### config.mk
export PLATFORM = asap7
export DESIGN_NAME = date_counter
export DESIGN_NICKNAME = d
export VERILOG_FILES = /design/src/rtl/date_counter.sv
export SDC_FILE = /design/constraint.sdc
export NUM_CORES = 1
export LEC_CHECK = 0
export BUFFER_PORTS_ARGS = -buffer_cell BUFx2_ASAP7_75t_R
export CAP_MARGIN = 20
export CORE_ASPECT_RATIO = 1.1
export CORE_MARGIN = 1
export CORE_UTILIZATION = 40
export CORNER = WC
export CTS_BUF_LIST = BUFx16f_ASAP7_75t_R
export DETAILED_ROUTE_END_ITERATION = 16
export GPL_TIMING_DRIVEN = 0
export PLACE_DENSITY = 0.59
export SYNTH_ARGS = -nofsm -noshare
export SYNTH_HDL_FRONTEND = slang
export SYNTH_SLANG_ARGS = --single-unit
export TNS_END_PERCENT = 100
### constraint.sdc
# times in ps, capacitances in fF
create_clock -name i_clk_0_001s -period 1460 [get_ports i_clk_0_001s]
set_clock_uncertainty 10 [all_clocks]
set_input_delay 219 -clock i_clk_0_001s [delete_from_list [all_inputs] [get_ports i_clk_0_001s]]
set_output_delay 219 -clock i_clk_0_001s [all_outputs]
set_load 10 [all_outputs]
### src/rtl/date_counter.sv
// Calendar date register (day/month/year) with a carry input from the hour counter
// and button-driven manual adjustment. Inputs act on their falling edges.
module date_counter #(
    parameter int YEAR_MIN = 2000,
    parameter int YEAR_MAX = 2099
) (
    input  logic        i_clk_0_001s,
    input  logic        reset,
    input  logic [4:0]  state,
    input  logic        is_modify,
    input  logic        i_plus,
    input  logic        i_minus,
    input  logic        i_enable,
    output logic [4:0]  o_day,
    output logic [3:0]  o_month,
    output logic [13:0] o_year,
    output logic        o_leap
);

    localparam logic [13:0] YMIN = 14'(YEAR_MIN);
    localparam logic [13:0] YMAX = 14'(YEAR_MAX);

    logic       prev_en, prev_plus, prev_minus;
    logic       f_en, f_plus, f_minus;
    logic [4:0] nd;
    logic [3:0] nm;
    logic [13:0] ny;
    logic [4:0] cur_dim, new_dim;
    logic       up;

    function automatic logic [4:0] dim_of(input logic [3:0] m, input logic leap);
        case (m)
            4'd4, 4'd6, 4'd9, 4'd11: dim_of = 5'd30;
            4'd2:                    dim_of = leap ? 5'd29 : 5'd28;
            default:                 dim_of = 5'd31;
        endcase
    endfunction

    assign o_leap  = (o_year[1:0] == 2'd0);
    assign cur_dim = dim_of(o_month, o_leap);
    assign new_dim = dim_of(nm, ny[1:0] == 2'd0);

    // Carry beats minus beats plus; losers in the same cycle are dropped.
    always_comb begin
        nd = o_day;
        nm = o_month;
        ny = o_year;
        up = !f_minus;
        if (f_en) begin
            if (o_day < cur_dim) begin
                nd = o_day + 5'd1;
            end else begin
                nd = 5'd1;
                if (o_month == 4'd12) begin
                    nm = 4'd1;
                    ny = (o_year == YMAX) ? YMIN : o_year + 14'd1;
                end else begin
                    nm = o_month + 4'd1;
                end
            end
        end else if (is_modify && (f_minus || f_plus)) begin
            case (state)
                5'd1: begin
                    if (up) nd = (o_day >= cur_dim) ? 5'd1 : o_day + 5'd1;
                    else    nd = (o_day <= 5'd1) ? cur_dim : o_day - 5'd1;
                end
                5'd2: begin
                    if (up) nm = (o_month >= 4'd12) ? 4'd1 : o_month + 4'd1;
                    else    nm = (o_month <= 4'd1) ? 4'd12 : o_month - 4'd1;
                end
                5'd3: begin
                    if (up) ny = (o_year >= YMAX) ? YMIN : o_year + 14'd1;
                    else    ny = (o_year <= YMIN) ? YMAX : o_year - 14'd1;
                end
                default: ;
            endcase
            // Month/year change can shrink the month below the current day.
            if (nd > new_dim) nd = new_dim;
        end
    end

    always_ff @(posedge i_clk_0_001s or negedge reset) begin
        if (!reset) begin
            prev_en    <= 1'b0;
            prev_plus  <= 1'b0;
            prev_minus <= 1'b0;
            f_en       <= 1'b0;
            f_plus     <= 1'b0;
            f_minus    <= 1'b0;
            o_day      <= 5'd1;
            o_month    <= 4'd1;
            o_year     <= YMIN;
        end else begin
            prev_en    <= i_enable;
            prev_plus  <= i_plus;
            prev_minus <= i_minus;
            f_en       <= prev_en & ~i_enable;
            f_plus     <= prev_plus & ~i_plus;
            f_minus    <= prev_minus & ~i_minus;
            o_day      <= nd;
            o_month    <= nm;
            o_year     <= ny;
        end
    end

endmodule

==> impl_metrics.json, run 1 <==
{
  "wl_m2_um": 458,
  "area_growth_pct": 16.5,
  "cp-startpoint": "state[4]",
  "wl_per_cell_um": 2.22,
  "crit_fanout": 4,
  "ys_ff_latch": 29,
  "crit_required_ps": 1472,
  "yosysWarningCount": 1,
  "intPower_w": 0.0000730,
  "swShare_pct": 46.8,
  "htree_levels": 2,
  "synthDistinctLibCells": 41,
  "combPwrFrac_pct": 63.7,
  "p_per_area_mw_per_mm2": 2460,
  "status": "finished, final reports clean",
  "grt_pass1_wl_um": 1950,
  "final_common_cell": "BUFx2",
  "rsz0062_at_grt": "false",
  "nets": 495,
  "cts_sinks": 29,
  "ios": 35,
  "async_flop_share_pct": 100,
  "insertion_delay_ps": 57,
  "grt_usage_pct": 9.35,
  "cts_buffers": 5,
  "numPortBuffers": 34,
  "cts_resized": 0,
  "dp_hpwl_um": 956,
  "drtIter0Drc": 107,
  "clock_power_share_pct": 20.7,
  "p_sw_w": 0.0000648,
  "clockBufferDepth": 2,
  "holdBufCountCts": 0,
  "clock.fmax_mhz": 1530,
  "core_area_sq_um": 118,
  "drc": 0,
  "synthFlopType": "DFFASRHQNx1",
  "min_path_type": "reg2reg",
  "antenna_cells": 0,
  "place_inst": 561,
  "max_slew_margin_pct": 29.8,
  "fin_cells": 569,
  "grt_max_degree": 30,
  "syn_area_sq_um": 48.4,
  "ant_nets": 0,
  "min_from": "prev_plus",
  "die_h_um": 13.5,
  "peakVddDrop_uv": 1200,
  "start_util_pct": 40.9,
  "postCtsSetupBuffers": 0,
  "drive_gt1_share_pct": 33.6,
  "cp_slowest_cell": "OR5x1",
  "maxCapViolations": 0,
  "p_seq_share_pct": 15.6,
  "die-area_sq_um": 169,
  "fp-row-count": 42,
  "cts.root.buffer_cell": "BUFx16f",
  "cts_tree": "built",
  "worstMarginPinSlew_ps": 225,
  "setup_viol": 0,
  "leakage_nw": 659,
  "grt_pass1_vias": 3920,
  "postSynthCellCount": 415,
  "critical_path.top_delay_family": "simple AND/OR/NAND/NOR gates",
  "cp.arrival_ps": 666,
  "wl_um": 1260,
  "start_kind": "input port",
  "dr.pass1.iters": 4,
  "cp_cell_sequence": "BUFx2 > OR3x1 > OR5x1 > OR4x1 > OA211x2 > NOR2x1 > AND2x2 > AO32x1 > AO31x2",
  "hold_violations": 0,
  "crit_buf_inv": 1,
  "crit_type": "in2reg",
  "clk_pin_slew_ps": 15,
  "place_congestion": 0.587,
  "wl_m3_um": 675,
  "yosysSeqAreaShare_pct": 22.7,
  "via_per_inst": 7.50,
  "r2r_start": "o_year[1]",
  "fin_setup_tns_ps": 0,
  "layout_common_cells": "BUFx2 (59), AO21x1 (57), INVx1 (37)",
  "overflow": 0,
  "vias": 4268,
  "fin_crit_ps": 654,
  "cp-end-kind": "flip-flop",
  "die_x_um": 12.5,
  "holdWs_ps": 60.1,
  "avgSynthCellArea_sq_um": 0.117,
  "drv_slew": 0,
  "cpPeakStageDelay_ps": 98,
  "fin_crit_sh_pct": 44.8,
  "wl_m4_um": 97
}
-- per-stage QoR --
| step | setup WS, ps | utilization (%) | total power (W) | instance area (sq um) |
|---|---|---|---|---|
| 6_report | 806 | 47.7 | 0.000138 | 56.4 |
| 5_1_grt | 794 | 47.7 | 0.000144 | 56.4 |
| 3_5_place_dp | 750 | 46.2 | 0.000110 | 54.5 |
| 4_1_cts | 807 | 47.7 | 0.000139 | 56.4 |
| 3_3_place_gp | 746 | 46.2 | 0.000109 | 54.5 |
| 2_1_floorplan | 812 | - | 0.0000969 | 49.6 |
-- cell type report --
| class | count | area [sq um] |
|---|---|---|
| Clock inverter | 3 | 0.219 |
| Timing Repair Buffer | 34 | 2.48 |
| Tie cell | 29 | 1.27 |
| Clock buffer | 5 | 1.60 |
| Sequential cell | 29 | 11.0 |
| Buffer | 34 | 2.78 |
| Inverter | 39 | 1.74 |
| Fill cell | 666 | 61.8 |
| Multi-Input combinational cell | 312 | 32.8 |
| Tap cell | 84 | 2.45 |
-- synth_stat cells, types with 2 or more instances --
library cell | instances | area [sq um]
AO21x1 | 57 | 4.99
INVx1 | 37 | 1.62
DFFASRHQNx1 | 29 | 11.0
BUFx2 | 25 | 1.82
AND2x2 | 23 | 2.01
AND3x1 | 23 | 2.01
NAND2x1 | 23 | 2.01
OR3x1 | 23 | 2.01
OA21x2 | 21 | 2.14
AND4x1 | 17 | 1.74
NOR2x1 | 16 | 1.40
OR2x2 | 13 | 1.14
AO221x1 | 12 | 1.75
AOI21x1 | 11 | 1.28
AO32x1 | 9 | 1.05
OR4x1 | 8 | 0.816
OA211x2 | 7 | 0.816
XNOR2x2 | 7 | 1.12
OAI21x1 | 6 | 0.700
OR5x1 | 6 | 0.700
BUFx3 | 5 | 0.437
AO22x1 | 4 | 0.525
AO31x2 | 4 | 0.933
AOI22x1 | 3 | 0.437
OA31x2 | 3 | 0.656
AND5x1 | 2 | 0.233
AO211x2 | 2 | 0.467
AO33x2 | 2 | 0.292
BUFx4f | 2 | 0.233
BUFx6f | 2 | 0.292
INVx2 | 2 | 0.117
NOR3x1 | 2 | 0.321
-- worst register-to-register path, stage delays in order (launching register included) --
cell	delay (ps)
DFFASRHQNx1	106
BUFx2	63
OR5x1	83
INVx1	17
AND4x1	76
INVx1	23
AO32x1	53
BUFx2	50
AO21x1	44
OR3x1	45
OA21x2	27
-- path summary, 6_finish.rpt --
| check | to | slack [ps] | depth (start not counted) |
|---|---|---|---|
| worst max-delay path | o_day[0] | 806 | 9 |
| worst min-delay path | f_plus | 60 | 1 |
| worst max register to register | o_year[13] | 855 | 10 |
| worst min register to register | f_plus | 60 | 1 |
| max in group asynchronous | o_year[4] | 1138 | 1 |
| min in group asynchronous | o_day[2] | 197 | 1 |
-- power by group through the flow --
| stage | Sequential (W) | Combinational (W) | Clock, W |
|---|---|---|---|
| 2_1_floorplan | 0.0000213 | 0.0000756 | 0 |
| 6_report | 0.0000215 | 0.0000882 | 0.0000287 |
| 3_5_place_dp | 0.0000217 | 0.0000878 | 0 |
| 5_1_grt | 0.0000218 | 0.0000918 | 0.0000300 |
| 3_3_place_gp | 0.0000218 | 0.0000875 | 0 |
| 4_1_cts | 0.0000216 | 0.0000879 | 0.0000290 |
-- state kept, by name (all words and copies together) (netlist names) --
| name | cells |
|---|---|
| f_en | 1 |
| o_year | 14 |
| prev_plus | 1 |
| prev_minus | 1 |
| f_plus | 1 |
| o_month | 4 |
| o_day | 5 |
| f_minus | 1 |
| prev_en | 1 |
-- routing by layer --
layer	share of wire, %	GRT usage (%)
M7	0	0
M6	0	0
M5	2.5	2.36
M4	7.7	2.39
M3	53	20.7
M2	36	19.6
-- cells by family (layout without fill, tap and decap cells) --
group	Yosys count	count (layout)	synth area share, %
AND/OR/NAND/NOR	158	158	30.3
AO/OA/AOI/OAI	145	145	34.5
buffers and inverters	73	115	9.34
flip-flops	29	29	22.7
XOR/XNOR	9	9	3.01
other	1	29	0.0904
Power figures use the tool's default switching activity.
==> run 2, diff against run 1 <==
Settings changed: ABC_AREA from default to 1, PLACE_DENSITY 0.59 to 0.6.
Clock period 1460 ps to 609 ps, I/O delays scaled along.
==> run 2 against run 1 <==
  * First-iteration DRC count down 30%
  * Synthesized area fell by 5.9%
  * Final cell count shrank 4.0%
  * Register-to-register slack got worse by 820 ps
  * Critical endpoint unchanged
  * Combinational power up 87%
  * Die area decreased by 5.0%
  * Utilization rose by 0.21 points
==> impl_metrics.json, run 2 <==
{
  "status": "finished, final reports clean",
  "drc": 0,
  "place_congestion": 0.551,
  "yosysSeqAreaShare_pct": 24.2,
  "maxCapViolations": 0,
  "area_growth_pct": 17.6,
  "yosys.area.top_type": "DFFASRHQNx1",
  "p_per_area_mw_per_mm2": 5310,
  "dp_hpwl_um": 748,
  "crit_type": "reg2reg",
  "ant_nets": 0,
  "reg_top3": "o_year (14), o_day (5), o_month (4)",
  "synthDistinctLibCells": 32,
  "vias": 3410,
  "numPortBuffers": 34,
  "die_x_um": 12.2,
  "final_common_cell": "INVx1",
  "setup_viol": 0,
  "fin_crit_sh_pct": 94.6,
  "die_h_um": 13.2,
  "synth_top_area_share_pct": 24.2,
  "grt_max_degree": 30,
  "cts.root.buffer_cell": "BUFx16f",
  "die-area_sq_um": 161,
  "grt_pass1_vias": 3212,
  "drv_slew": 0,
  "core_area_sq_um": 112,
  "via_per_inst": 6.25,
  "cts_sinks": 29,
  "num-fill-cells": 631,
  "postSynthCellCount": 393,
  "cts_buffers": 5,
  "grt_usage_pct": 7.40,
  "rsz0062_at_grt": "false",
  "htree_levels": 2,
  "drtIter0Drc": 75,
  "crit_fanout": 10,
  "syn_area_sq_um": 45.5,
  "max_slew_margin_pct": 33.0,
  "r2r_cells": 15,
  "place_ws_ps": -9.07,
  "fin_setup_tns_ps": 0,
  "regMostFlops": "o_year",
  "yosysMostFrequentCell": "INVx1",
  "clock.fmax_mhz": 1740,
  "clockBufferDepth": 2,
  "ios": 35,
  "leakage_nw": 582,
  "start_kind": "flip-flop",
  "fp-row-count": 41,
  "crit_required_ps": 620,
  "wl_per_cell_um": 1.71,
  "cts_tree": "built",
  "nets": 474,
  "async_flop_share_pct": 100,
  "clk_pin_slew_ps": 13,
  "wl_um": 935,
  "antenna_cells": 0,
  "insertion_delay_ps": 56,
  "overflow": 0,
  "cp.arrival_ps": 587,
  "hold_violations": 0,
  "largest_reg_flops": 14,
  "holdWs_ps": 32.5,
  "synth_common_cells": "INVx1 (56), NOR2x1 (44), NAND2x1 (38), OAI21x1 (31), DFFASRHQNx1 (29)",
  "peakVddDrop_uv": 1750,
  "worstMarginPinSlew_ps": 214,
  "synthFlopType": "DFFASRHQNx1",
  "min_path_type": "in2reg",
  "drive_gt1_share_pct": 29.3,
  "start_util_pct": 40.7,
  "ys_ff_latch": 29,
  "setup_slack_ps": 32.9,
  "grt_pass1_wl_um": 1550,
  "yosysWarningCount": 1,
  "layout_common_cells": "INVx1 (56), NOR2x1 (44), BUFx2 (43)",
  "dr.pass1.iters": 4,
  "fin_crit_ps": 576,
  "synth.area.top_cells": "DFFASRHQNx1 (24%), NOR2x1 (8.5%), OAI21x1 (7.9%)",
  "cp-end-kind": "flip-flop",
  "hold-path-cell-count": 1,
  "avgSynthCellArea_sq_um": 0.116
}
[run 2: cell count changes in the layout (fill, tap and decap cells not counted), sizes merged, moves of 11 or more]
cell	before	now
AND4	17	4
BUF	73	55
AOI21	11	22
OR3	23	7
NOR2	16	47
AO21	57	23
INV	42	68
XOR2	1	16
NAND2	23	40
OAI21	6	31
OR2	13	1
[run 2: worst paths after layout]
path	start	end	slack [ps]
max	o_month[3]	o_day[0]	33
min	i_plus	prev_plus	32
max reg2reg	o_month[3]	o_day[0]	33
min reg2reg	prev_en	f_en	62
max in group asynchronous	reset	o_month[0]	421
min in group asynchronous	reset	o_year[13]	68
[run 2: kinds of logic (layout without fill, tap and decap cells)]
logic type,count (synthesis),after routing,synth area share (%)
AND/OR/NAND/NOR,156,156,33.2
AO/OA/AOI/OAI,111,111,27.2
buffers and inverters,80,123,9.67
flip-flops,29,29,24.2
XOR/XNOR,16,16,5.64
other,1,29,0.0961
[run 2: layer usage]
layer	track usage [%]	vias to the layer above	wire (um)
M7	0	-	0
M3	15.7	125	483
M2	16.9	1859	381
M1	-	1396	-
M6	0	0	0
M5	1.68	0	18
M4	1.64	30	51
[run 2: final cells by class]
cell class	instances	area, sq um	share of cell area, %
multi-input cells	283	30.1	56.3
flip-flops and latches	29	11.0	20.5
inverters	65	3.03	5.66
repair buffers	35	2.55	4.76
well taps	82	2.39	4.47
clock buffers	5	1.60	2.99
plain buffers	15	1.40	2.61
tie cells	29	1.27	2.37
clock inverters	3	0.175	0.327
[run 2: critical path: stages, from the launching register on]
cell,delay [ps]
DFFASRHQNx1,89
BUFx6f,43
NAND2x2,33
NOR2x2,32
AOI21x1,32
INVx2,17
OAI21x1,43
BUFx4f,54
NAND2x1,20
AOI21x1,25
NOR2x1,24
NAND2x1,29
NOR2x1,27
AOI21x1,24
NAND2x1,17
OAI21x1,17
[run 2: repair_timing]
item,CTS,global route
setup buffers,1,0
hold buffers,0,0
setup endpoints to repair,8,9
resized for setup,0,2
[run 2: where the power goes]
group	leakage, nW	internal (W)	switching (W)
clock network	37.5	0.0000451	0.0000207
logic	478	0.0000587	0.000105
registers	65.8	0.0000456	0.00000833
total	582	0.000149	0.000134
[run 2: metrics by stage]
step / util [%] / instance area [sq um] / total power, W / std cells
final: 47.9 / 53.6 / 0.000284 / 546
after detailed placement: 46.2 / 51.6 / 0.000219 / 537
after floorplan: - / 46.7 / 0.000197 / 421
after global routing: 47.9 / 53.6 / 0.000296 / 546
after global placement: 46.2 / 51.6 / 0.000218 / 537
after CTS: 47.8 / 53.5 / 0.000286 / 546
==> run 3, diff against run 2 <==
Settings changed: ABC_AREA 1 to 0, PLACE_DENSITY 0.6 to 0.59.
==> run 3 against run 2 <==
  * Die area increased by 5.3%
  * Global-route usage increased by 1.9 points
  * Fmax decreased by 2.4%
  * First-iteration DRC count increased by 32%
  * Register-to-register slack got worse by 14 ps
  * Combinational power increased by 29%
  * Utilization decreased by 0.24 points
  * Cell area increased by 5.2%
  * Power increased by 16%
  * Via count increased by 27%
  * Non-clock buffer count increased by 18
  * Sequential power decreased by 4.4%
  * Critical endpoint is now o_day[1]
  * Largest cell class unchanged
==> impl_metrics.json, run 3 (synthesized netlist as in run 1, its figures left out) <==
{
  "status": "finished, final reports clean",
  "clockBufferDepth": 2,
  "wl_um": 1280,
  "cp.arrival_ps": 624,
  "fin_crit_sh_pct": 96.9,
  "peakVddDrop_uv": 2770,
  "dp_hpwl_um": 968,
  "area_growth_pct": 16.4,
  "min_path_type": "in2reg",
  "regArea_sq_um": 11.0,
  "largest_reg_flops": 14,
  "worstMarginPinSlew_ps": 231,
  "crit_end": "o_day[1]",
  "intPower_w": 0.000174,
  "crit_fanout": 10,
  "antenna_cells": 0,
  "wl_per_cell_um": 2.25,
  "crit_type": "reg2reg",
  "cts_sinks": 29,
  "fin_setup_tns_ps": 0,
  "insertion_delay_ps": 55,
  "clock_power_share_pct": 19.9,
  "clk_pin_slew_ps": 14,
  "cp-startpoint": "o_month[1]",
  "core_area_sq_um": 118,
  "place_inst": 561,
  "rsz0062_at_grt": "false",
  "fp-row-count": 42,
  "grt_max_degree": 30,
  "ios": 35,
  "dr.pass1.iters": 3,
  "nets": 495,
  "overflow": 0,
  "drc": 0,
  "setup_viol": 0,
  "ant_nets": 0,
  "final_common_cell": "BUFx2",
  "cts_tree": "built",
  "layout_common_cells": "BUFx2 (58), AO21x1 (57), INVx1 (36)",
  "start_kind": "flip-flop",
  "p_sw_w": 0.000155,
  "maxCapViolations": 0,
  "cts_buffers": 5,
  "cp-end-kind": "flip-flop",
  "drtIter0Drc": 99,
  "hold-path-cell-count": 1,
  "die-area_sq_um": 169,
  "r2r_start": "o_month[1]",
  "fin_cells": 568,
  "drive_gt1_share_pct": 34.1,
  "crit_required_ps": 643,
  "max_slew_margin_pct": 27.7,
  "grt_pass1_wl_um": 1970,
  "r2r_end": "o_day[1]",
  "leakage_nw": 660,
  "clock.fmax_mhz": 1690,
  "grt_usage_pct": 9.32,
  "fin_crit_ps": 590,
  "holdBufCountCts": 0,
  "reg2reg_slack_ps": 19,
  "hold_violations": 0,
  "num-fill-cells": 692,
  "drv_slew": 0,
  "p_seq_share_pct": 15.6,
  "start_util_pct": 40.9,
  "p_per_area_mw_per_mm2": 5860,
  "swShare_pct": 47.0,
  "place_congestion": 0.572,
  "reg_top3": "o_year (14), o_day (5), o_month (4)",
  "die_x_um": 12.5,
  "vias": 4335,
  "grt_pass1_vias": 3882,
  "htree_levels": 2,
  "multi_input_area_sq_um": 32.9,
  "via_per_inst": 7.63,
  "r2r_cells": 10,
  "cts.root.buffer_cell": "BUFx16f",
  "combPwrFrac_pct": 64.4,
  "die_h_um": 13.5,
  "regMostFlops": "o_year",
  "numPortBuffers": 34
}
## run 3: power groups by stage
stage	clock (W)	sequential, W	combinational [W]
2_1_floorplan	0	0.0000511	0.000180
3_3_place_gp	0	0.0000521	0.000210
3_5_place_dp	0	0.0000522	0.000211
5_1_grt	0.0000683	0.0000524	0.000220
4_1_cts	0.0000670	0.0000517	0.000211
6_report	0.0000658	0.0000516	0.000213
## run 3: per-layer routing
metal	vias to the layer above	global-route usage, %	wire (um)
M1	1622	-	-
M2	2425	20.1	450
M3	259	20.9	699
M4	29	1.67	103
M5	0	2.09	26
M6	0	0	0
M7	-	0	0
## run 3: worst min-delay path by stage
stage                   start         end  slack, ps
floorplan               reset    o_day[0]         39
global placement    prev_plus      f_plus         63
detailed placement    prev_en        f_en         64
CTS                   i_minus  prev_minus         31
global route          i_minus  prev_minus         32
finish                i_minus  prev_minus         33
## run 3: layout make-up
type	count	share of cell area [%]
Buffer	34	4.97
Clock buffer	5	2.85
Clock inverter	2	0.233
Inverter	39	3.11
Multi-Input combinational cell	312	58.3
Sequential cell	29	19.5
Tap cell	84	4.35
Tie cell	29	2.25
Timing Repair Buffer	34	4.40
## run 3: what timing repair did
action                     4_1_cts  5_1_grt
setup endpoints to repair        0        5
setup buffers                    0        0
resized for setup                0        3
## run 3: per-stage QoR
step / setup slack (ps) / hold WS (ps) / power, W / utilization [%] / instance area [sq um]
after global placement: 5.66 / 63.2 / 0.000262 / 46.2 / 54.6
after CTS: 5.67 / 30.8 / 0.000330 / 47.6 / 56.3
after global routing: 3.93 / 31.6 / 0.000341 / 47.7 / 56.3
after floorplan: 11.8 / 38.5 / 0.000232 / - / 49.6
final: 19.0 / 32.7 / 0.000330 / 47.7 / 56.3
after detailed placement: 7.91 / 64.2 / 0.000263 / 46.2 / 54.6
## run 3: worst max-delay path, cell delays in order, from the launching register on
cell and delay [ps]:
DFFASRHQNx1 93, BUFx4f 47, AO21x1 36, AOI21x1 16, OR4x2 81, BUFx3 51
AO211x2 44, AO22x1 48, OR2x2 41, OR4x1 58, AO221x1 51
